The PDK used here is IHP SG13G2 with a modified .lib file: the timing, capacitance and power values were changed, while the .lef, .gds and wire RC files are unchanged. All results below are for the modified .lib, and differ from what the original PDK gives.

## src/rtl/datapath_pipe.sv

```systemverilog
// datapath_pipe: two-stage pipelined register-file datapath with FU, const/load muxes,
// registered flags and a one-entry writeback stage.
// Parameters:
//   WIDTH  data width (default 8)
//   RA_W   register address width; the file holds 2^(RA_W+1) registers (default 3)
// Ports:
//   clk, rst_n           clock, asynchronous active-low reset
//   in_valid             issue the control word this cycle
//   DA/AA/BA, TD/TA/TB   destination / A / B register addresses and bank bits
//   RW, MB, MD, FS       write enable, B-const select, load select, function select
//   const_in, data_in    constant operand and load data
//   A_data, B_data       operands read this cycle (after bypass), combinational
//   result, V/C/N/Z      registered D value and flags of the last issued word
//   out_valid            result/flags belong to the word issued last cycle
// Define DATAPATH_BYPASS_EN to build writeback-to-read forwarding on both read ports.
module datapath_pipe #(
   parameter int WIDTH = 8,
   parameter int RA_W  = 3
) (
   input  logic             clk,
   input  logic             rst_n,
   input  logic             in_valid,
   input  logic [RA_W-1:0]  DA,
   input  logic [RA_W-1:0]  AA,
   input  logic [RA_W-1:0]  BA,
   input  logic             TD,
   input  logic             TA,
   input  logic             TB,
   input  logic             RW,
   input  logic             MB,
   input  logic             MD,
   input  logic [3:0]       FS,
   input  logic [WIDTH-1:0] const_in,
   input  logic [WIDTH-1:0] data_in,
   output logic [WIDTH-1:0] A_data,
   output logic [WIDTH-1:0] B_data,
   output logic [WIDTH-1:0] result,
   output logic             out_valid,
   output logic             V,
   output logic             C,
   output logic             N,
   output logic             Z
);

   localparam int NREG = 2 ** (RA_W + 1);
   localparam int MSB  = WIDTH - 1;

   logic [WIDTH-1:0] rf [NREG];

   logic [RA_W:0]    addr_a;
   logic [RA_W:0]    addr_b;
   logic [RA_W:0]    addr_d;

   logic             wb_valid;
   logic             wb_rw;
   logic [RA_W:0]    wb_addr;
   logic [WIDTH-1:0] wb_d;

   logic [WIDTH-1:0] op_b;
   logic [WIDTH-1:0] add_y;
   logic             add_ci;
   logic [WIDTH:0]   sum;
   logic [WIDTH-1:0] fu;
   logic             fu_c;
   logic             fu_v;
   logic [WIDTH-1:0] d_mux;

   assign addr_a = {TA, AA};
   assign addr_b = {TB, BA};
   assign addr_d = {TD, DA};

   // Operand read, optionally forwarding the value WB writes this cycle.
`ifdef DATAPATH_BYPASS_EN
   logic wb_wr;
   assign wb_wr  = wb_valid & wb_rw;
   assign A_data = (wb_wr && wb_addr == addr_a) ? wb_d : rf[addr_a];
   assign B_data = (wb_wr && wb_addr == addr_b) ? wb_d : rf[addr_b];
`else
   assign A_data = rf[addr_a];
   assign B_data = rf[addr_b];
`endif

   assign op_b = MB ? const_in : B_data;

   // FS 0-7 share one adder: A + y + ci.
   always_comb begin
      add_y  = '0;
      add_ci = 1'b0;
      unique case (FS[2:0])
         3'd1: add_ci = 1'b1;
         3'd2: add_y  = op_b;
         3'd3: begin
            add_y  = op_b;
            add_ci = 1'b1;
         end
         3'd4: add_y  = ~op_b;
         3'd5: begin
            add_y  = ~op_b;
            add_ci = 1'b1;
         end
         3'd6: add_y  = '1;
         default: ;
      endcase
   end

   assign sum = {1'b0, A_data} + {1'b0, add_y}
              + {{WIDTH{1'b0}}, add_ci};

   always_comb begin
      fu   = A_data;
      fu_c = 1'b0;
      fu_v = 1'b0;
      if (!FS[3]) begin
         fu   = sum[MSB:0];
         fu_c = sum[WIDTH];
         // Overflow: like-signed inputs giving an opposite-signed sum.
         fu_v = (A_data[MSB] == add_y[MSB])
              & (sum[MSB] != A_data[MSB]);
      end else begin
         unique case (FS[2:0])
            3'd0: fu = A_data & op_b;
            3'd1: fu = A_data | op_b;
            3'd2: fu = A_data ^ op_b;
            3'd3: fu = ~A_data;
            3'd5: begin
               fu   = op_b >> 1;
               fu_c = op_b[0];
            end
            3'd6: begin
               fu   = op_b << 1;
               fu_c = op_b[MSB];
            end
            default: fu = op_b;
         endcase
      end
   end

   assign d_mux = MD ? data_in : fu;

   // The WB data register doubles as the visible result.
   assign result    = wb_d;
   assign out_valid = wb_valid;

   always_ff @(posedge clk or negedge rst_n) begin
      if (!rst_n) begin
         for (int i = 0; i < NREG; i++) rf[i] <= '0;
         wb_valid <= 1'b0;
         wb_rw    <= 1'b0;
         wb_addr  <= '0;
         wb_d     <= '0;
         V        <= 1'b0;
         C        <= 1'b0;
         N        <= 1'b0;
         Z        <= 1'b0;
      end else begin
         if (wb_valid && wb_rw) rf[wb_addr] <= wb_d;
         wb_valid <= in_valid;
         if (in_valid) begin
            wb_rw   <= RW;
            wb_addr <= addr_d;
            wb_d    <= d_mux;
            V       <= fu_v;
            C       <= fu_c;
            N       <= fu[MSB];
            Z       <= (fu == '0);
         end
      end
   end

endmodule

```

## config.mk

```make
export PLATFORM = ihp-sg13g2
export DESIGN_NAME = datapath_pipe
export DESIGN_NICKNAME = d
export VERILOG_FILES = /design/src/rtl/datapath_pipe.sv
export SDC_FILE = /design/constraint.sdc
export NUM_CORES = 1
export LEC_CHECK = 0
export ABC_AREA = 1
export BUFFER_PORTS_ARGS = -buffer_cell sg13g2_buf_2
export CORE_ASPECT_RATIO = 0.8
export CORE_UTILIZATION = 60
export CTS_CLUSTER_SIZE = 4
export DETAILED_ROUTE_END_ITERATION = 7
export GPL_TIMING_DRIVEN = 0
export LIB_FILES = /design/modified/sg13g2_stdcell_typ_1p20V_25C.lib
export PLACE_DENSITY_LB_ADDON = 0.1
export REMOVE_ABC_BUFFERS = 1
export SLEW_MARGIN = 20
export SYNTH_ARGS = -nofsm -noshare
export SYNTH_HDL_FRONTEND = slang
export SYNTH_SLANG_ARGS = --single-unit
```

## constraint.sdc

```tcl
create_clock -name clk -period 8.16 [get_ports clk]
set_clock_uncertainty 0.05 [all_clocks]
set_input_delay 0.408 -clock clk [delete_from_list [all_inputs] [get_ports clk]]
set_output_delay 0.408 -clock clk [all_outputs]
set_load 0.01 [all_outputs]
```

## ihp-sg13g2_excerpts/config.mk

```make
# From ihp-sg13g2/config.mk (excerpt)
# The design's config.mk overrides what is set with ?=.
export DONT_USE_CELLS += \
sg13g2_lgcp_1 \
sg13g2_sighold \
sg13g2_slgcp_1 \
sg13g2_dfrbp_2
export IO_PLACER_V ?= Metal2
export IO_PLACER_H ?= Metal3
export CORE_MARGIN ?= 17.5
export PLACE_DENSITY ?= 0.65
export MIN_ROUTING_LAYER    ?= Metal2
export MAX_ROUTING_LAYER    ?= Metal5
```

## ihp-sg13g2_excerpts/tech.lef

```lef
# From ihp-sg13g2/lef/sg13g2_tech.lef (excerpt)
LAYER Metal1
  TYPE ROUTING ;
  DIRECTION HORIZONTAL ;
  PITCH 0.42 ;
  WIDTH 0.16 ;
END Metal1
LAYER Metal2
  TYPE ROUTING ;
  DIRECTION VERTICAL ;
  PITCH 0.48 ;
  WIDTH 0.20 ;
END Metal2
LAYER Metal3
  TYPE ROUTING ;
  DIRECTION HORIZONTAL ;
  PITCH 0.42 ;
  WIDTH 0.20 ;
END Metal3
LAYER Metal4
  TYPE ROUTING ;
  DIRECTION VERTICAL ;
  PITCH 0.48 ;
  WIDTH 0.20 ;
END Metal4
LAYER Metal5
  TYPE ROUTING ;
  DIRECTION HORIZONTAL ;
  PITCH 0.42 ;
  WIDTH 0.20 ;
END Metal5
# From ihp-sg13g2/lef/sg13g2_stdcell.lef (excerpt)
SITE CoreSite
  CLASS CORE ;
  SIZE 0.48 BY 3.78 ;
END CoreSite
```

## ihp-sg13g2_excerpts/setRC.tcl

```tcl
# From ihp-sg13g2/setRC.tcl (excerpt)
# kohm/um and pF/um, for estimates until the routed wires are extracted.
set_layer_rc -layer Metal2 -resistance 2.53519E-03 -capacitance 1.69121E-04
set_layer_rc -layer Metal3 -resistance 1.54329E-03 -capacitance 1.82832E-04
set_layer_rc -layer Metal4 -resistance 6.31424E-04 -capacitance 1.66454E-04
set_layer_rc -layer Metal5 -resistance 6.84051E-04 -capacitance 8.57431E-05
set_wire_rc -signal -resistance 2.07259E-03 -capacitance 1.73072E-04
set_wire_rc -clock -resistance 2.48603E-03 -capacitance 1.44812E-04
```

## ihp-sg13g2_excerpts/modified/cells.lib

```liberty
/* Modified .lib (not the original IHP SG13G2 values) */
/* Excerpt of the modified library that the flow read. Cells: for some kinds of gate, the type with
   the most instances after synthesis of run 1. It also covers part of the worst setup path after
   synthesis of run 1. Delay tables are given for some arcs of that path, cut to the rows and
   columns near its slews and loads. Of an arc's conditions, only those that set its delay on the
   path are kept. Further tables are examples, with their first few index points only. Other cells,
   attributes and tables are omitted. */
/* /design/modified/sg13g2_stdcell_typ_1p20V_25C.lib (modified) */
library (sg13g2_stdcell_typ_1p20V_25C) {
  delay_model : table_lookup;
  capacitive_load_unit (1,pf);
  leakage_power_unit : "1pW";
  time_unit : "1ns";
  voltage_unit : "1V";
  nom_voltage : 1.2;
  power_lut_template (POWER_7x7ds1) {
    variable_1 : input_transition_time;
    variable_2 : total_output_net_capacitance;
  }
  lu_table_template (TIMING_DELAY_7x7ds1) {
    variable_1 : input_net_transition;
    variable_2 : total_output_net_capacitance;
  }
  power_lut_template (passive_POWER_7x1ds1) {
    variable_1 : input_transition_time;
  }
  cell (sg13g2_a21oi_1) {
    area : 9.072;
    cell_leakage_power : 112.187;
    pin (Y) {
      direction : "output";
      function : "!((A1*A2)+B1)";
      internal_power () {
        related_pin : "B1";
        rise_power (POWER_7x7ds1) {
          index_1 ("0.0186, 0.0966, 0.174");
          index_2 ("0.001, 0.0234");
          values ( \
            "0.00352765, 0.00423149", \
            "0.00343414, 0.00384002", \
            "0.00367638, 0.0037196" \
          );
        }
      }
    }
    pin (A1) {
      direction : "input";
      capacitance : 0.00337559;
      rise_capacitance : 0.00334423;
      fall_capacitance : 0.00340695;
    }
    pin (A2) {
      direction : "input";
      capacitance : 0.00341543;
      rise_capacitance : 0.00346732;
      fall_capacitance : 0.00336354;
    }
    pin (B1) {
      direction : "input";
      capacitance : 0.00322368;
      rise_capacitance : 0.00330266;
      fall_capacitance : 0.00314472;
    }
  }
  cell (sg13g2_a21oi_2) {
    area : 14.5152;
    pin (Y) {
      direction : "output";
      function : "!((A1*A2)+B1)";
      timing () {
        related_pin : "B1";
        timing_sense : negative_unate;
        timing_type : combinational;
        when : "(A1 * !A2)";
        cell_rise (TIMING_DELAY_7x7ds1) {
          index_1 ("0.0186, 0.0966");
          index_2 ("0.001, 0.0468");
          values ( \
            "0.0594948, 0.262253", \
            "0.0977604, 0.314402" \
          );
        }
      }
    }
    pin (A1) {
      direction : "input";
      capacitance : 0.0065106;
      rise_capacitance : 0.00644908;
      fall_capacitance : 0.00657212;
    }
    pin (A2) {
      direction : "input";
      capacitance : 0.00680991;
      rise_capacitance : 0.00691192;
      fall_capacitance : 0.0067079;
    }
    pin (B1) {
      direction : "input";
      capacitance : 0.00631692;
      rise_capacitance : 0.00647545;
      fall_capacitance : 0.00615839;
    }
  }
  cell (sg13g2_buf_1) {
    area : 7.2576;
    cell_leakage_power : 169.888;
    pin (X) {
      direction : "output";
      function : "A";
    }
    pin (A) {
      direction : "input";
      capacitance : 0.00221812;
      rise_capacitance : 0.00224688;
      fall_capacitance : 0.00218937;
    }
  }
  cell (sg13g2_buf_16) {
    area : 45.36;
    pin (X) {
      direction : "output";
      function : "A";
      timing () {
        related_pin : "A";
        timing_sense : positive_unate;
        timing_type : combinational;
        cell_fall (TIMING_DELAY_7x7ds1) {
          index_1 ("0.0186, 0.0966");
          index_2 ("0.001, 0.3744");
          values ( \
            "0.0795349, 0.163246", \
            "0.126198, 0.211539" \
          );
        }
      }
    }
    pin (A) {
      direction : "input";
      capacitance : 0.0167089;
      rise_capacitance : 0.0169891;
      fall_capacitance : 0.0164287;
    }
  }
  cell (sg13g2_dfrbpq_1) {
    area : 48.9888;
    cell_leakage_power : 765.774;
    pin (Q) {
      direction : "output";
      function : "IQ";
      timing () {
        related_pin : "CLK";
        timing_sense : non_unate;
        timing_type : rising_edge;
        cell_rise (TIMING_DELAY_7x7ds1) {
          index_1 ("0.0186, 0.0966, 0.174");
          index_2 ("0.001, 0.0234, 0.039");
          values ( \
            "0.31575, 0.447543, 0.535041", \
            "0.391644, 0.524598, 0.612331", \
            "0.443495, 0.576205, 0.663915" \
          );
        }
      }
    }
    pin (CLK) {
      direction : "input";
      capacitance : 0.00376676;
      rise_capacitance : 0.00403832;
      fall_capacitance : 0.00344995;
      internal_power () {
        rise_power (passive_POWER_7x1ds1) {
          index_1 ("0.0186, 0.0966, 0.174");
          values ( \
            "0.0151341, 0.0146049, 0.0146411" \
          );
        }
      }
    }
    pin (D) {
      direction : "input";
      capacitance : 0.00193068;
      rise_capacitance : 0.00191696;
      fall_capacitance : 0.00194442;
    }
    pin (RESET_B) {
      direction : "input";
      capacitance : 0.00691786;
      rise_capacitance : 0.00693136;
      fall_capacitance : 0.0069066;
    }
    ff (IQ,IQN) {
      clear : "RESET_B'";
      clocked_on : "CLK";
      next_state : "D";
    }
  }
  cell (sg13g2_inv_1) {
    area : 5.4432;
    cell_leakage_power : 114.036;
    pin (Y) {
      direction : "output";
      function : "!(A)";
      timing () {
        related_pin : "A";
        timing_sense : negative_unate;
        timing_type : combinational;
        cell_fall (TIMING_DELAY_7x7ds1) {
          index_1 ("0.0186, 0.0966, 0.174");
          index_2 ("0.001, 0.0234");
          values ( \
            "0.0389722, 0.14141", \
            "0.077781, 0.230986", \
            "0.0987973, 0.297714" \
          );
        }
      }
    }
    pin (A) {
      direction : "input";
      capacitance : 0.00407178;
      rise_capacitance : 0.00414526;
      fall_capacitance : 0.00399831;
    }
  }
  cell (sg13g2_mux2_1) {
    area : 18.144;
    cell_leakage_power : 362.118;
    pin (X) {
      direction : "output";
      function : "(!S*A0)+(S*A1)";
      timing () {
        related_pin : "A0";
        timing_sense : positive_unate;
        timing_type : combinational;
        cell_rise (TIMING_DELAY_7x7ds1) {
          index_1 ("0.0186, 0.0966, 0.174");
          index_2 ("0.001, 0.0234");
          values ( \
            "0.12753, 0.241528", \
            "0.184858, 0.299392", \
            "0.223868, 0.339844" \
          );
        }
      }
    }
    pin (A0) {
      direction : "input";
      capacitance : 0.00286397;
      rise_capacitance : 0.0029077;
      fall_capacitance : 0.00282022;
    }
    pin (A1) {
      direction : "input";
      capacitance : 0.00297115;
      rise_capacitance : 0.00301471;
      fall_capacitance : 0.00292759;
    }
    pin (S) {
      direction : "input";
      capacitance : 0.00520182;
      rise_capacitance : 0.00524949;
      fall_capacitance : 0.00515415;
    }
  }
  cell (sg13g2_nand2_1) {
    area : 7.2576;
    cell_leakage_power : 148.679;
    pin (Y) {
      direction : "output";
      function : "!(A*B)";
    }
    pin (A) {
      direction : "input";
      capacitance : 0.00320338;
      rise_capacitance : 0.00324968;
      fall_capacitance : 0.00315708;
    }
    pin (B) {
      direction : "input";
      capacitance : 0.00330571;
      rise_capacitance : 0.00343659;
      fall_capacitance : 0.00317482;
    }
  }
  cell (sg13g2_nand2_2) {
    area : 10.8864;
    pin (Y) {
      direction : "output";
      function : "!(A*B)";
      timing () {
        related_pin : "A";
        timing_sense : negative_unate;
        timing_type : combinational;
        cell_rise (TIMING_DELAY_7x7ds1) {
          index_1 ("0.0186, 0.0966");
          index_2 ("0.001, 0.0468");
          values ( \
            "0.0320983, 0.136108", \
            "0.0611859, 0.203083" \
          );
        }
      }
    }
    pin (A) {
      direction : "input";
      capacitance : 0.0062067;
      rise_capacitance : 0.00630948;
      fall_capacitance : 0.00610392;
    }
    pin (B) {
      direction : "input";
      capacitance : 0.00634157;
      rise_capacitance : 0.00660706;
      fall_capacitance : 0.00607608;
    }
  }
  cell (sg13g2_nor2_1) {
    area : 7.2576;
    cell_leakage_power : 108.63;
    pin (Y) {
      direction : "output";
      function : "!(A+B)";
      internal_power () {
        related_pin : "B";
        rise_power (POWER_7x7ds1) {
          index_1 ("0.0186, 0.0966, 0.174");
          index_2 ("0.001, 0.0234");
          values ( \
            "0.00221144, 0.00262507", \
            "0.00212886, 0.0023743", \
            "0.00228141, 0.00235241" \
          );
        }
      }
    }
    pin (A) {
      direction : "input";
      capacitance : 0.00304068;
      rise_capacitance : 0.00301218;
      fall_capacitance : 0.00306918;
    }
    pin (B) {
      direction : "input";
      capacitance : 0.00291906;
      rise_capacitance : 0.00299277;
      fall_capacitance : 0.00284534;
    }
  }
  cell (sg13g2_nor3_1) {
    area : 9.072;
    pin (Y) {
      direction : "output";
      function : "!(A+B+C)";
      timing () {
        related_pin : "C";
        timing_sense : negative_unate;
        timing_type : combinational;
        cell_fall (TIMING_DELAY_7x7ds1) {
          index_1 ("0.0186, 0.0966");
          index_2 ("0.001, 0.0234");
          values ( \
            "0.0286369, 0.0879684", \
            "0.0569081, 0.143332" \
          );
        }
      }
    }
    pin (A) {
      direction : "input";
      capacitance : 0.00301098;
      rise_capacitance : 0.00297013;
      fall_capacitance : 0.00305182;
    }
    pin (B) {
      direction : "input";
      capacitance : 0.00302226;
      rise_capacitance : 0.00301265;
      fall_capacitance : 0.00303188;
    }
    pin (C) {
      direction : "input";
      capacitance : 0.00289876;
      rise_capacitance : 0.00297618;
      fall_capacitance : 0.00282134;
    }
  }
  cell (sg13g2_o21ai_1) {
    area : 9.072;
    cell_leakage_power : 169.698;
    pin (Y) {
      direction : "output";
      function : "!((A1+A2)*B1)";
      timing () {
        related_pin : "A1";
        timing_sense : negative_unate;
        timing_type : combinational;
        cell_rise (TIMING_DELAY_7x7ds1) {
          index_1 ("0.0186, 0.0966, 0.174");
          index_2 ("0.001, 0.0234");
          values ( \
            "0.106946, 0.357803", \
            "0.152557, 0.409651", \
            "0.182214, 0.454024" \
          );
        }
      }
    }
    pin (A1) {
      direction : "input";
      capacitance : 0.00337155;
      rise_capacitance : 0.00346418;
      fall_capacitance : 0.00327892;
    }
    pin (A2) {
      direction : "input";
      capacitance : 0.0033406;
      rise_capacitance : 0.00352754;
      fall_capacitance : 0.00315366;
    }
    pin (B1) {
      direction : "input";
      capacitance : 0.00320963;
      rise_capacitance : 0.00329962;
      fall_capacitance : 0.00311964;
    }
  }
  cell (sg13g2_or2_1) {
    area : 9.072;
    cell_leakage_power : 126.385;
    pin (X) {
      direction : "output";
      function : "(A+B)";
      timing () {
        related_pin : "A";
        timing_sense : positive_unate;
        timing_type : combinational;
        cell_rise (TIMING_DELAY_7x7ds1) {
          index_1 ("0.0186, 0.0966, 0.174");
          index_2 ("0.001, 0.0234, 0.039");
          values ( \
            "0.0738404, 0.160267, 0.217164", \
            "0.122525, 0.209637, 0.266603", \
            "0.153921, 0.242172, 0.299085" \
          );
        }
      }
    }
    pin (A) {
      direction : "input";
      capacitance : 0.002765;
      rise_capacitance : 0.00275442;
      fall_capacitance : 0.00277557;
    }
    pin (B) {
      direction : "input";
      capacitance : 0.00257277;
      rise_capacitance : 0.00263084;
      fall_capacitance : 0.0025147;
    }
  }
  cell (sg13g2_xnor2_1) {
    area : 14.5152;
    cell_leakage_power : 272.674;
    pin (Y) {
      direction : "output";
      function : "!(A^B)";
      timing () {
        related_pin : "B";
        timing_sense : positive_unate;
        timing_type : combinational;
        when : "A";
        cell_fall (TIMING_DELAY_7x7ds1) {
          index_1 ("0.0186, 0.0966");
          index_2 ("0.001, 0.0234");
          values ( \
            "0.0798533, 0.181141", \
            "0.115393, 0.219359" \
          );
        }
      }
    }
    pin (A) {
      direction : "input";
      capacitance : 0.00562179;
      rise_capacitance : 0.00565498;
      fall_capacitance : 0.0055886;
    }
    pin (B) {
      direction : "input";
      capacitance : 0.00508831;
      rise_capacitance : 0.00510961;
      fall_capacitance : 0.00506701;
    }
  }
}
```

# results with the modified .lib
Use of the excerpt's cells after synthesis of run 1
- cells by type (cell ; count ; total area (µm²)):
    nor2_1 ; 279 ; 2024.9
    a21oi_1 ; 231 ; 2095.6
    dfrbpq_1 ; 146 ; 7152.4
    nor3_1 ; 123 ; 1115.9
    inv_1 ; 110 ; 598.8
    o21ai_1 ; 85 ; 771.1
    nand2_1 ; 46 ; 333.8
    buf_1 ; 40 ; 290.3
    buf_16 ; 9 ; 408.2
    a21oi_2 ; 9 ; 130.6
    xnor2_1 ; 7 ; 101.6
    nand2_2 ; 5 ; 54.4
    mux2_1 ; 3 ; 54.4
    or2_1 ; 2 ; 18.1
    types not in the excerpt (18) ; 190 ; 2479.7
    total ; 1285 ; 17630.0

Cell delays on the worst setup path before layout of run 1
Ideal clock, no wire load.
- path type: in2reg
- arrival at the input port: 0.4080 ns
- arcs (cell ; timing arc ; transitions ; slew at the input (ns) ; output load (pF) ; arc delay (ns)):
    buf_16 ; A->X ; fall->fall ; 0.0000 ; 0.0864 ; 0.0875
    buf_16 ; A->X ; fall->fall ; 0.0396 ; 0.0484 ; 0.1028
    buf_16 ; A->X ; fall->fall ; 0.0323 ; 0.0440 ; 0.0974
    buf_16 ; A->X ; fall->fall ; 0.0310 ; 0.0373 ; 0.0951
    o21ai_1 ; A1->Y ; fall->rise ; 0.0294 ; 0.0033 ; 0.1396
    a21oi_1 ; A1->Y ; rise->fall ; 0.1240 ; 0.0028 ; 0.1251
    nor2_1 ; B->Y ; fall->rise ; 0.0825 ; 0.0030 ; 0.0801
    nor3_1 ; C->Y ; rise->fall ; 0.0670 ; 0.0058 ; 0.0627
    nor2_2 ; A->Y ; fall->rise ; 0.0534 ; 0.0130 ; 0.1048
    nor2_1 ; B->Y ; rise->fall ; 0.0934 ; 0.0062 ; 0.0716
    a21oi_2 ; B1->Y ; fall->rise ; 0.0494 ; 0.0259 ; 0.1880
    inv_4 ; A->Y ; rise->fall ; 0.1991 ; 0.0153 ; 0.1172
    nor2_2 ; B->Y ; fall->rise ; 0.0874 ; 0.0057 ; 0.0793
    nor3_2 ; C->Y ; rise->fall ; 0.0779 ; 0.0075 ; 0.0582
    xnor2_1 ; B->Y ; fall->fall ; 0.0555 ; 0.0083 ; 0.1302
    nor2b_2 ; B_N->Y ; fall->fall ; 0.0920 ; 0.0055 ; 0.1328
    nor2b_2 ; A->Y ; fall->rise ; 0.0339 ; 0.0100 ; 0.0744
    inv_1 ; A->Y ; rise->fall ; 0.0734 ; 0.0033 ; 0.0803
    o21ai_1 ; A1->Y ; fall->rise ; 0.0534 ; 0.0033 ; 0.1533
    o21ai_1 ; B1->Y ; rise->fall ; 0.1230 ; 0.0084 ; 0.1519
    nor2b_2 ; A->Y ; fall->rise ; 0.1327 ; 0.0023 ; 0.0729
    nor2b_1 ; B_N->Y ; rise->rise ; 0.0582 ; 0.0027 ; 0.1188
    nor2b_2 ; B_N->Y ; rise->rise ; 0.0718 ; 0.0066 ; 0.1453
    nand2_2 ; B->Y ; rise->fall ; 0.0776 ; 0.0061 ; 0.1001
    nand2_2 ; A->Y ; fall->rise ; 0.0779 ; 0.0019 ; 0.0569
- arrival: 3.0343 ns
- required time: 7.8519 ns
- slack: 4.8176 ns

# results with the modified .lib
==> results.md, run 1 <==
- The clock-pin slew on the worst setup and hold paths is ~0.03 ns.
- The initial antenna violation count is 0.
- After routing, the total negative slack on setup checks comes to 0 ns.
- After routing the design area is 19,540 um^2.
- The count of antenna diodes in the layout is 0.
- The cell-internal power is 0.003094 W.
- The nature of the critical path endpoint is a flip-flop.
- The number of max-fanout violations in the final report is 1.
- STA puts the critical path data arrival time at 5.55 ns.
- The highest achievable clock rate is ~190 MHz.
- The congestion estimate from routability-driven global placement came to 0.4682.
- The worst setup path is launched from an input port.
- The largest net degree at the start of global routing is 17.
- Summed over all nets, the switching power comes to ~0.00076 W.
- The total power per unit cell area is about 200 nW/um^2.
- The flip-flop count of the largest register, all copies and words added is 128.
- Across the VDD grid, the largest voltage drop is between 2 and 3 mV.
- The layout cell share with drive strength beyond 1 is 13.92%.
- Wire segments on Metal3 add up to ~22 mm in the final route.
- The synthesized design devotes to its leading area cell type about two fifths of total area.
- The synthesized flop and latch total is roughly 150.
- The total of warnings raised by yosys is 1.
- The share of power burned in the clock network is 33.4%.
- The cell accounting for the most synthesized area is sg13g2_dfrbpq_1.
- The final route contains roughly 10,000 vias.
- The longest clock path from root to sink contains 3 buffers.
- After global routing, the most crowded layer is Metal2.
- The share of total power consumed by net switching is about a fifth.
- The I/O pin count is 67.
- The layout overhead on the synthesized area is 10.84%.
- The detail-routed net length per standard cell is just over 30 um.
- Summing all flip-flop and latch instances after layout gives 7152 um^2.
- The total count of max-transition violations in the final report is 0.
- The clock reaches the later pin of the worst-skew pair after 0.49 ns.
- After detailed routing, the number of remaining DRC violations is 0.
- The number of failing hold endpoints at the final stage is 0.
- Summing every instance area after synthesis gives 17,630 um^2.
- Measured against its own limit, the worst slew margin works out to between 70 and 80%.
- Using the TritonRoute via totals, the vias-per-cell ratio works out to about 6.6.
- The first detailed-routing pass took 5 iterations.
- The half-perimeter wire length after placement is around 35 mm.
- For this run, global-route usage on Metal4 was measured as 0.4590%.
- The CTS buffer count is 49.
- Counting the fill cells in the layout gives 1,466.
- The post-cts sizing count is 0.
- The total overflow reported by the global router is 0.
- The critical setup path kind is in2reg.
- The final layout contains about 1,500 nets.
- The Metal2 demand-to-capacity share in global routing is 30.82%.
- The number of setup buffers added after CTS is 0.
- The via count of the first global-routing pass was ~9,500.
- The final critical-path required period is 5.373 ns.
- Summing all multi-input logic gate instances after layout gives 8321 um^2.
- The number of setup violations in the final report is 0.
- The first global-routing pass estimated ~70 mm of wire.
- The worst-margin pin slew is 0.5577 ns.
- The floorplan step set the die height to 188.3 um.
- CTS saw 146 sinks.
- The chip width is 226.7 um.
- The stage delay of the slowest cell on the critical path is 0.50 ns.
- Setup repair after global routing left no endpoint under its margin.
- The fraction of the cycle the final worst path needs is between 60% and 70%.
- Once placement finished, the instance area stood at around 18,000 um^2.
- By area the synthesized netlist is led by sg13g2_dfrbpq_1 (41%), sg13g2_a21oi_1 (12%), sg13g2_nor2_1 (11%).
- STA puts the critical path data required time at 8.34 ns.
- The most used cell along the critical path is sg13g2_nor2b_2.
- The H-tree generated during clock tree synthesis spans 5 levels.
- Counting every instance in the synthesized netlist gives roughly 1,300.
- The number of routed nets with antenna violations is 0.
- For this design, the CTS-stage hold fixing added 0 buffers.
- Global routing consumed, on the Metal3 layer, 24.88% of the routing resources.
- Each instance of the synthesized netlist takes up on average 13.72 um^2.
- The core region is 28,890 um^2.
- The number of tap cells inserted is 0.
- Counting flops per register, the top entry is rf.
- The starting density of the core is 61.04%.
- Row generation in the floorplan step produced 40 rows.
- The die covers 42,680 um^2.
- The number of unique standard cell types used by synthesis is 32.
- The portion of the post-synthesis area used by sequential elements is about two fifths.
- On the critical path, the stage with the largest delay is an instance of sg13g2_buf_1.
- The checks that failed: max-fanout violations.
- Of all nets on the critical path, the largest fanout is 8.
- Combinational logic is responsible for 16.3% of the overall power.
- The number of design-rule violations left by the first detailed-router iteration is 860.
- The min-delay analysis places its worst path in the category in2reg.
- The flow ran to the end, but the final reports show violations.
- The total of buffers placed on input and output ports is 66.
- After detailed routing, the Metal4 layer carries 2.626 mm of wire.
- In the global route stage, overall resource usage came out at 13.92%.
- The analysis attributes to cell leakage a power of 1139 nW.
- Across the run, the number of max-cap violations was 0.
- Clock tree synthesis selected as its root buffer the cell sg13g2_buf_8.
- TritonCTS built the clock tree.
- Sequential cells account for 50.2% of the total power.
- The flip-flop cell with the highest count after synthesis is sg13g2_dfrbpq_1.
- The routed length on Metal2 is 20.16 mm.
- The sum of routed wire length over all layers is 44.82 mm.
-- per-stage QoR --
stage          power (W)  worst slack (ns)  hold slack, ns  util, %  std cells
3_3_place_gp    0.002523             2.812          0.5174    58.21       1259
3_5_place_dp    0.002561             2.571          0.5195    62.18       1417
6_report        0.003859             2.787          0.1546    67.65       1480
4_1_cts         0.003842             3.025          0.1123    67.65       1480
2_1_floorplan   0.002342             4.757          0.4231        -       1193
5_1_grt         0.003978             2.632          0.1244    67.65       1480
-- kinds of logic after synthesis --
| logic type | Yosys count | synth area share (%) |
|---|---|---|
| and+or+nand+nor | 552 | 26.53 |
| AOI/OAI and AO/OA | 360 | 19.53 |
| buffers and inverters | 214 | 12.24 |
| DFF | 146 | 40.57 |
| xor gates and xnor gates | 10 | 0.8233 |
| muxes | 3 | 0.3087 |
-- worst paths after layout --
path,to,start,depth (start not counted),slack (ns)
min in group asynchronous,rf[79],rst_n,3,0.68
setup reg to reg,Z,rf[34],25,4.20
hold / removal,wb_addr[0],DA[0],3,0.15
max in group asynchronous,rf[80],rst_n,5,6.45
setup / recovery,Z,BA[2],33,2.79
hold reg to reg,rf[50],rf[50],2,0.54
-- worst max-delay path, delay by kind of cell --
family	cells	cell delay, ns
xor gates and xnor gates	1	0.13
AOI/OAI and AO/OA	2	0.47
and+or+nand+nor	20	2.27
buffers and inverters	10	2.27
-- cell usage in the layout (no fill, tap or decap) --
| cell | instances |
|---|---|
| sg13g2_nor2_1 | 279 |
| sg13g2_a21oi_1 | 231 |
| sg13g2_buf_1 | 158 |
| sg13g2_dfrbpq_1 | 146 |
| sg13g2_inv_1 | 124 |
| sg13g2_nor3_1 | 123 |
| sg13g2_o21ai_1 | 85 |
| sg13g2_buf_2 | 66 |
| sg13g2_nand2_1 | 46 |
| sg13g2_buf_8 | 33 |
| sg13g2_nor2_2 | 30 |
| sg13g2_nor3_2 | 18 |
| sg13g2_nor2b_2 | 17 |
| sg13g2_a221oi_1 | 16 |
| sg13g2_buf_16 | 16 |
| sg13g2_a22oi_1 | 15 |
| sg13g2_nor2b_1 | 14 |
| sg13g2_nand2b_1 | 11 |
| sg13g2_a21oi_2 | 9 |
| sg13g2_xnor2_1 | 7 |
| sg13g2_inv_2 | 5 |
| sg13g2_nand3_1 | 5 |
| sg13g2_inv_4 | 5 |
| sg13g2_nand2_2 | 5 |
| sg13g2_a21o_1 | 4 |
| sg13g2_mux2_1 | 3 |
| sg13g2_xor2_1 | 3 |
| sg13g2_or2_1 | 2 |
| sg13g2_nand4_1 | 2 |
| sg13g2_inv_8 | 1 |
| sg13g2_inv_16 | 1 |
-- Yosys cell counts, types with 9 or more instances --
library cell     instances
sg13g2_nor2_2           30
sg13g2_nand2_1          46
sg13g2_buf_2            13
sg13g2_o21ai_1          85
sg13g2_dfrbpq_1        146
sg13g2_a22oi_1          15
sg13g2_buf_16            9
sg13g2_buf_1            40
sg13g2_nor2b_2          17
sg13g2_a21oi_2           9
sg13g2_nor2b_1          14
sg13g2_a21oi_1         231
sg13g2_nor2_1          279
sg13g2_nor3_1          123
sg13g2_inv_1           110
sg13g2_buf_8            18
sg13g2_buf_4            12
sg13g2_a221oi_1         16
sg13g2_nand2b_1         11
sg13g2_nor3_2           18
-- power groups by stage --
| stage | combinational, W | sequential (W) | clock (W) |
|---|---|---|---|
| 2_1_floorplan | 0.000427 | 0.00191 | 0 |
| 3_3_place_gp | 0.000568 | 0.00196 | 0 |
| 3_5_place_dp | 0.000614 | 0.00195 | 0 |
| 4_1_cts | 0.000619 | 0.00193 | 0.00129 |
| 5_1_grt | 0.000694 | 0.00196 | 0.00133 |
| 6_report | 0.000631 | 0.00194 | 0.00129 |
-- final cells by class --
type                            instances  share of cell area, %
Clock buffer                           49                  7.697
Sequential cell                       146                  36.60
Timing Repair Buffer                  224                  8.932
Multi-Input combinational cell        925                  42.58
Clock inverter                         14                 0.3900
Inverter                              122                  3.798
-- per-layer routing --
| layer | vias to the layer above | share of wire (%) |
|---|---|---|
| Metal1 | 4773 | - |
| Metal2 | 4540 | 45 |
| Metal3 | 447 | 49 |
| Metal4 | 11 | 5.9 |
| Metal5 | - | 0.21 |
No activity file was read; power rests on OpenSTA's default activity.
==> run 2, diff against run 1 <==
--- a/config.mk
+++ b/config.mk
@@ -5,10 +5,10 @@
 export SDC_FILE = /design/constraint.sdc
 export NUM_CORES = 1
 export LEC_CHECK = 0
-export ABC_AREA = 1
+export ABC_AREA = 0
 export BUFFER_PORTS_ARGS = -buffer_cell sg13g2_buf_2
 export CORE_ASPECT_RATIO = 0.8
-export CORE_UTILIZATION = 60
+export CORE_UTILIZATION = 55
 export CTS_CLUSTER_SIZE = 4
 export DETAILED_ROUTE_END_ITERATION = 7
 export GPL_TIMING_DRIVEN = 0
==> constraint.sdc (replaced) <==
create_clock -name clk -period 4.3 [get_ports clk]
set_clock_uncertainty 0.05 [all_clocks]
set_input_delay 0.215 -clock clk [delete_from_list [all_inputs] [get_ports clk]]
set_output_delay 0.215 -clock clk [all_outputs]
set_load 0.01 [all_outputs]
# results with the modified .lib
==> run 2 against run 1 <==
  * The run ends with max-fanout violations, negative setup slack unresolved
  * Largest cell class unchanged
  * Critical path depth is 19 lower
  * Synthesized area is 5.3% lower
  * Wire length is 9.4% lower
  * Non-clock buffer count is 1 higher
  * Sequential share of layout area is 0.55 points higher
  * Register-to-register slack worse by 4.3 ns
  * Critical endpoint unchanged
==> results.md, run 2 <==
- The flow ran to the end, but the final reports show violations.
- The final reports fail on max-fanout violations, negative setup slack.
- For this configuration, the core starts out at a cell density of roughly 57%.
- 67 I/O pins were placed.
- Entering global routing, the biggest net connects 17 pins.
- The total overflow left after global routing is 0.
- Clock tree synthesis inserted a total of around 50 buffers.
- The family with the most delay on the worst path is simple AND/OR/NAND/NOR gates.
- The register-to-register setup slack is -0.09 ns.
- In this run the tightest slew margin relative to its limit is 38.30%.
- Setup violations remaining at the end of the flow were counted as 1.
- Clock-pin slew was measured on the worst setup and hold paths at 0.04 ns.
- The total via count after detailed routing is around 7,300.
- The synthesized area per cell is between 20 and 25 um^2.
- The DRC violation count after routing is 0.
- The placer's final routability congestion estimate is about 0.52.
- The clock root buffer master is sg13g2_buf_8.
- The layout cell share with drive strength beyond 1 is 18.79%.
- The repair_antennas step left the layout with diodes totalling 0.
- The number of design-rule violations left by the first detailed-router iteration is about 600.
- The dominant cell by count in the synthesized netlist is sg13g2_mux2_1.
- The detail-routed net length per standard cell is between 40 and 50 um.
- In this run the cell area of the synthesized design comes to 16,700 um^2.
- STA classifies the critical path startpoint as an input port.
- The chip width is 229.8 um.
- In this run the static leakage power is around 1300 nW.
- The internal portion of the total power is 0.006303 W.
- Yosys attributes the largest share of cell area to sg13g2_dfrbpq_1 (43%), sg13g2_mux2_1 (18%), sg13g2_mux4_1 (18%).
- The share of power burned in the clock network is between 30% and 40%.
- The deepest level of the CTS H-tree is 5.
- At the placement stage, the worst setup path has a slack of -1.960 ns.
- Of the total power, combinational logic draws 21.5%.
- rf holds more flip-flops than any other register.
- Sequential cells account for 47.1% of the total power.
- The slowest stage of the critical path is the sg13g2_mux4_1 cell.
- For this run, the number of Yosys warnings is 1.
- The global-route wire length before repair is 59.49 mm.
- The worst setup path is captured at a flip-flop.
- The TritonCTS sink count is around 150.
- The die covers 43,870 um^2.
- Counting I/O delays and the setup requirement, the final critical path takes 4.396 ns.
- The area of the core is 29,390 um^2.
- The path class of the tightest hold or removal check is in2reg.
- The signal on the critical path passes through buf_2 > buf_1 > mux4_1 > mux2_1 > mux2_2 > o21ai_1 > a22oi_1 > a221oi_1 > buf_2 > or4_1 > and4_1 > and4_2 > and4_1 > a21o_1.
- Adding up every negative setup slack in the final design gives -0.09602 ns.
- The count of nets left with antenna violations once routing finished came out at 0.
- The worst endpoint required time is 4.49 ns.
- The insertion delay to the later sink of the worst-skew pair is 0.48 ns.
- The critical path contains buffers and inverters numbering 3 combined.
- The share of total power consumed by net switching is 19.03%.
- The clock passes through at most 3 buffers.
- The number of filler cells placed in the layout is 1,327.
- Ranked by instance count, the synthesized netlist is headed by sg13g2_mux2_1 (164), sg13g2_dfrbpq_1 (146), sg13g2_mux4_1 (77).
- The highest achievable clock rate is ~230 MHz.
- The stage delay of the slowest cell on the critical path is 0.55 ns.
- The total of buffers placed on input and output ports is 66.
- The number of failing hold endpoints at the final stage was 0.
- Relative to the synthesized area, the layout overhead comes to 16.23%.
- Hold timing on the final database bottoms out at a slack of 0.02231 ns.
- After legalization and detailed placement, the total HPWL measured 29.05 mm.
- After synthesis, flip-flops and latches occupy between 40% and 50% of the total area.
- The share of synthesized area in the top cell type comes to 42.83%.
- The post-layout worst setup margin is -0.09602 ns.
- Data arrives at the worst endpoint at 4.58 ns.
- The flip-flop cell with the highest count after synthesis is sg13g2_dfrbpq_1.
- In this run the core area contains 40 standard-cell rows.
- The worst-margin pin slew is 1.547 ns.
- The sum of routed wire length over all layers is 40.60 mm.
- The number of tap cells inserted is 0.
- In this run, distinct cell masters in the synthesized netlist total 34.
- The vertical die dimension is 190.9 um.
- Of all nets on the critical path, the largest fanout is 8.
- The highest ir drop seen on vdd is a little under 6 mV.
- The total count of max-transition violations in the final report is 0.
- Setup repair after global routing could not meet its margin everywhere.
- The cell accounting for the most synthesized area is sg13g2_dfrbpq_1.
- The via count of the first global-routing pass came to 7,393.
- The initial antenna violation count is 0.
- The library cells used most frequently in the layout, excluding fill and tap cells, are sg13g2_mux2_1 (158), sg13g2_buf_1 (138), sg13g2_dfrbpq_1 (113), sg13g2_buf_2 (78), sg13g2_mux4_1 (77).
- In this run the power spent charging and discharging nets is between 0.001 and 0.0015 W.
- TritonCTS built the clock tree.
- The critical setup path kind is in2reg.
- The via density per instance is 7.460.
- Synthesis inferred about 150 register bits.
- The total power per unit cell area is 401.1 nW/um^2.
- The post-synthesis instance total is 785.
- The most common cell after layout, fill and taps aside is sg13g2_mux2_1.
- Global routing consumed, over all layers together, 12.08% of the routing resources.
- The number of max-fanout violations in the final report came to 1.
- The fraction of the cycle the final worst path needs is 102.2%.
- In the final design database the tool counted 1,005 nets.
- For this run, the detailed router's first-pass iteration total came to 4.
- The register with the most flip-flops in the layout has approximately 130 of them.
- Max-cap violations in this run came to 0.
==> run 2: per-stage QoR <==
stage	cells	area, um^2	util, %	power, W
floorplan	691	15850	-	0.004607
global placement	757	16450	55.95	0.005057
detailed placement	864	17220	58.59	0.005160
CTS	956	19180	65.26	0.007679
global route	979	19410	66.04	0.007988
finish	979	19410	66.04	0.007786
==> run 2: path summary, 6_finish.rpt <==
kind	startpoint	end	cells past startpoint
max	TA	Z	14
min	DA[2]	wb_addr[2]	2
max reg2reg	rf[73]	Z	12
min reg2reg	V	V	2
max in group asynchronous	rst_n	rf[43]	6
min in group asynchronous	rst_n	rf[88]	3
==> run 2: cell type report <==
class / instances / area (um^2) / area share, %
multi-input combinational: 530 / 8653 / 44.57
sequential: 146 / 7212 / 37.15
timing repair buffer: 225 / 1882 / 9.692
clock buffer: 49 / 1504 / 7.748
inverter: 15 / 85.28 / 0.4393
clock inverter: 14 / 76.20 / 0.3926
==> run 2: power groups by stage <==
stage / Clock, W / Combinational, W / Sequential (W)
after detailed placement: 0 / 0.00151 / 0.00365
after global placement: 0 / 0.00136 / 0.00370
after floorplan: 0 / 0.00101 / 0.00360
after global routing: 0.00251 / 0.00178 / 0.00370
after CTS: 0.00244 / 0.00160 / 0.00364
final: 0.00245 / 0.00167 / 0.00367
==> run 2: kinds of logic after synthesis <==
logic type / after synthesis / synth area share (%)
muxes: 242 / 35.50
and+or+nand+nor: 186 / 9.691
DFF: 146 / 42.83
buffers and inverters: 109 / 5.627
AOI/OAI and AO/OA: 93 / 5.571
xor gates and xnor gates: 9 / 0.7822
==> run 2: per-layer routing <==
| metal | vias up | GRT usage (%) | routed length, um |
|---|---|---|---|
| Metal5 | - | 0 | 37 |
| Metal4 | 7 | 0.5040 | 1682 |
| Metal3 | 272 | 20.56 | 19080 |
| Metal2 | 3543 | 27.96 | 19800 |
| Metal1 | 3481 | - | - |
==> run 2: timing repair <==
action / CTS / global route
hold buffers: 3 / 0
endpoints found under the setup margin: 10 / 5
resized for setup: 45 / 26
setup buffers: 26 / 23
hold endpoints to repair: 3 / 0
pin swaps: 9 / 11
==> run 3, diff against run 2 <==
--- a/config.mk
+++ b/config.mk
@@ -5,10 +5,10 @@
 export SDC_FILE = /design/constraint.sdc
 export NUM_CORES = 1
 export LEC_CHECK = 0
-export ABC_AREA = 0
+export ABC_AREA = 1
 export BUFFER_PORTS_ARGS = -buffer_cell sg13g2_buf_2
 export CORE_ASPECT_RATIO = 0.8
-export CORE_UTILIZATION = 55
+export CORE_UTILIZATION = 60
 export CTS_CLUSTER_SIZE = 4
 export DETAILED_ROUTE_END_ITERATION = 7
 export GPL_TIMING_DRIVEN = 0
==> constraint.sdc (replaced) <==
create_clock -name clk -period 5 [get_ports clk]
set_clock_uncertainty 0.05 [all_clocks]
set_input_delay 0.25 -clock clk [delete_from_list [all_inputs] [get_ports clk]]
set_output_delay 0.25 -clock clk [all_outputs]
set_load 0.01 [all_outputs]
# results with the modified .lib
==> run 3 against run 2 <==
  * The flow finishes with violations (max-fanout violations)
  * Worst hold slack gained 0.029 ns
  * Die area shrank 2.7%
  * Non-clock buffer count is 3 higher
  * Sequential power is 14% lower
==> results.md, run 3 (synthesis results as in run 1) <==
- The via count of the first global-routing pass is between 9,000 and 10,000.
- TritonCTS created 49 clock buffers.
- Using the TritonRoute via totals, the vias-per-cell ratio works out to roughly 6.6.
- After clock tree synthesis, the clock-pin slew on the worst setup and hold paths is ~0.030 ns.
- In this run the power density over the cells is 321.1 nW/um^2.
- Measured against its own limit, the worst slew margin works out to 76.21%.
- The number of placed instances, taps included, is 1,417.
- The worst-margin pin slew is 0.5965 ns.
- The pre-antenna-repair detailed-routing pass consisted of 5 iterations.
- The floorplan step set the die height to 188.3 um.
- The total count of max-transition violations in the final report was 0.
- The largest net degree at the start of global routing is 17.
- The kind of start point of the critical path is an input port.
- The half-perimeter wire length after placement is about 35 mm.
- The most numerous cell type found on the critical path is sg13g2_nor2b_2.
- The top cell types in the final layout, fill and taps aside, are sg13g2_nor2_1 (279), sg13g2_a21oi_1 (230), sg13g2_buf_1 (156), sg13g2_dfrbpq_1 (146), sg13g2_inv_1 (124).
- Among cell families on the critical path, the largest total delay comes from buffers and inverters.
- The number of setup violations in the final report is 0.
- Compared with the post-synthesis result, the final layout area differs by 11.34%.
- In this run the most critical hold path is launched from DA[2].
- The die area is 42,680 um^2.
- At the end of the flow, the number of nets in the layout was 1,510.
- The combined buffer and inverter count along the critical path is 7.
- On the critical path, the stage with the largest delay is an instance of sg13g2_buf_1.
- Across the VDD grid, the largest voltage drop is ~4.5 mV.
- The placer's final routability congestion estimate is between 0.4 and 0.5.
- TritonCTS built the clock tree.
- The startpoint identified for the worst register-to-register timing path is rf[34].
- After layout, the worst path uses 94.87% of the clock period.
- The worst hold path belongs to the class in2reg.
- After detailed routing, the average wire length per cell comes to roughly 30 um.
- The number of tap cells inserted is 0.
- Setup repair after global routing left no endpoint under its margin.
- The starting density of the core is 61.04%.
- The most common cell after layout, fill and taps aside is sg13g2_nor2_1.
- The DRC violation count after routing is 0.
- Of all nets on the critical path, the largest fanout is 8.
- The number of design-rule violations left by the first detailed-router iteration is 922.
- Clock tree synthesis selected as its root buffer the cell sg13g2_buf_8.
- The critical setup path kind is in2reg.
- The register with the most flip-flops in the layout has 128 of them.
- The end of the worst register-to-register path is Z.
- The max-cap check violation count is 0.
- The number of max-fanout violations in the final report is 1.
- At the worst endpoint, the required time is 5.18 ns.
- The number of setup buffers added after CTS is 0.
- The flow ran to the end, but the final reports show violations.
- The count of antenna diodes in the layout is 0.
- Summing all non-filler instances in the final layout gives an area of 19,630 um^2.
- The path with the worst hold slack has its endpoint at wb_addr[2].
- The number of filler cells placed in the layout is 1,458.
- The total via count after detailed routing is just under 10,000.
- The sum of routed wire length over all layers is 44.92 mm.
- The TritonCTS sink count is about 150.
- The count of cells in the finished layout, fillers not included, comes to 1,484.
- The row count is 40.
- The nature of the critical path endpoint is a flip-flop.
- The detail route stage leaves a number of antenna-violating nets equal to 0.
- 67 I/O pins were placed.
- The post-detailed-placement cell area is 17,960 um^2.
- The die is around 230 um wide.
- The layout cell share with drive strength beyond 1 is 14.08%.
- The final reports fail on max-fanout violations.
- The length in cells of the worst reg-to-reg path is 25.
- The total of buffers placed on input and output ports is 66.
- The stage delay of the slowest cell on the critical path is approximately 0.45 ns.
- The global-route wire length before repair is 68.32 mm.
- For the finished layout, the period the worst path requires is 4.743 ns.
- The initial antenna violation count was 0.
- Across all register-to-register paths, the minimum setup slack is a little over 1 ns.
- The area of the core is 28,890 um^2.
- The total overflow reported by the global router is 0.
- Across every metal layer, demand over resource in global routing totals 13.94%.
- The highest achievable clock rate is between 200 and 250 MHz.
- The data arrival time of the critical path is 4.92 ns.
- The insertion delay to the later sink of the worst-skew pair is 0.49 ns.
- The H-tree generated during clock tree synthesis spans 5 levels.
- The leakage power summed over all cells is 1133 nW.
- Along the worst hold path, the cell count comes to 2.
- The number of buffers on the longest clock path is 3.
- More flip-flops sit in one register than any other, and that register is rf.
- The number of failing hold endpoints at the final stage is 0.
[run 3: changes by cell type in the layout (fill, tap and decap cells not counted), moves of 18 or more]
cell             previous run  this run
sg13g2_nor2_2               0        30
sg13g2_buf_1              138       156
sg13g2_nor2_1              46       279
sg13g2_mux4_1              77         0
sg13g2_a21oi_1             32       230
sg13g2_o21ai_1             34        85
sg13g2_dfrbpq_2            33         0
sg13g2_inv_1               27       124
sg13g2_nor3_1              12       123
sg13g2_dfrbpq_1           113       146
sg13g2_mux2_1             158         3
[run 3: metal layers]
metal / track usage, % / routed length, um / vias to the layer above / part of all wire (%)
Metal5: 0.02442 / 230 / - / 0.51
Metal4: 0.4590 / 2826 / 22 / 6.3
Metal3: 24.88 / 21710 / 478 / 48
Metal2: 30.91 / 20160 / 4534 / 45
Metal1: - / - / 4784 / -
[run 3: final cells by class]
cell class	instances	area, um^2	area share, %
Multi-Input combinational cell	925	8326	42.42
Sequential cell	146	7152	36.44
Timing Repair Buffer	228	1829	9.317
Clock buffer	49	1504	7.662
Inverter	122	742.1	3.780
Clock inverter	14	76.20	0.3882
[run 3: stage by stage]
stage	worst slack (ns)	util [%]	total power (W)	hold slack, ns	setup TNS [ns]
after detailed placement	-0.4308	62.18	0.004179	0.4979	-2.822
after floorplan	1.755	-	0.003822	0.2651	0
final	0.2566	67.96	0.006303	0.05163	0
after global routing	0.06332	67.96	0.006496	0.02020	0
after CTS	0.02337	67.88	0.006273	0.01738	0
after global placement	-0.1905	58.21	0.004117	0.4878	-0.5755
[run 3: what timing repair did]
item,4_1_cts,5_1_grt
endpoints found under the hold margin,4,0
endpoints found under the setup margin,0,10
hold buffers,4,0
resized for setup,0,5
[run 3: worst max-delay path by stage]
stage / depth (start not counted) / endpoint / from / slack, ns
detailed placement: 31 / Z / BA[2] / -0.43
CTS: 31 / Z / BA[2] / 0.02
global route: 33 / Z / BA[2] / 0.06
floorplan: 23 / Z / FS[1] / 1.76
finish: 25 / Z / AA[1] / 0.26
global placement: 25 / Z / BA[2] / -0.19
[run 3: worst reg2reg max path, stage by stage (launching register included)]
cell	delay, ns
sg13g2_dfrbpq_1	0.39
sg13g2_inv_1	0.16
sg13g2_a21oi_2	0.13
sg13g2_inv_1	0.12
sg13g2_a21oi_1	0.08
sg13g2_nor3_1	0.18
sg13g2_nor3_2	0.09
sg13g2_nor2_2	0.17
sg13g2_nor2_1	0.10
sg13g2_nor2_2	0.20
sg13g2_inv_4	0.14
sg13g2_nor2_2	0.10
sg13g2_nor3_2	0.08
sg13g2_xnor2_1	0.15
sg13g2_nor2b_2	0.15
sg13g2_nor2b_2	0.09
sg13g2_nor2b_2	0.06
sg13g2_nor2b_2	0.10
sg13g2_inv_1	0.11
sg13g2_o21ai_1	0.18
sg13g2_o21ai_1	0.28
sg13g2_nor2b_2	0.12
sg13g2_nor2b_1	0.15
sg13g2_nor2b_2	0.17
sg13g2_nand2_2	0.12
sg13g2_nand2_2	0.07
[run 3: power breakdown]
group	total, W	switching, W	internal [W]
registers	0.00317	0.000211	0.00295
logic	0.00103	0.000560	0.000473
clock network	0.00210	0.000478	0.00163
total	0.00630	0.00125	0.00505
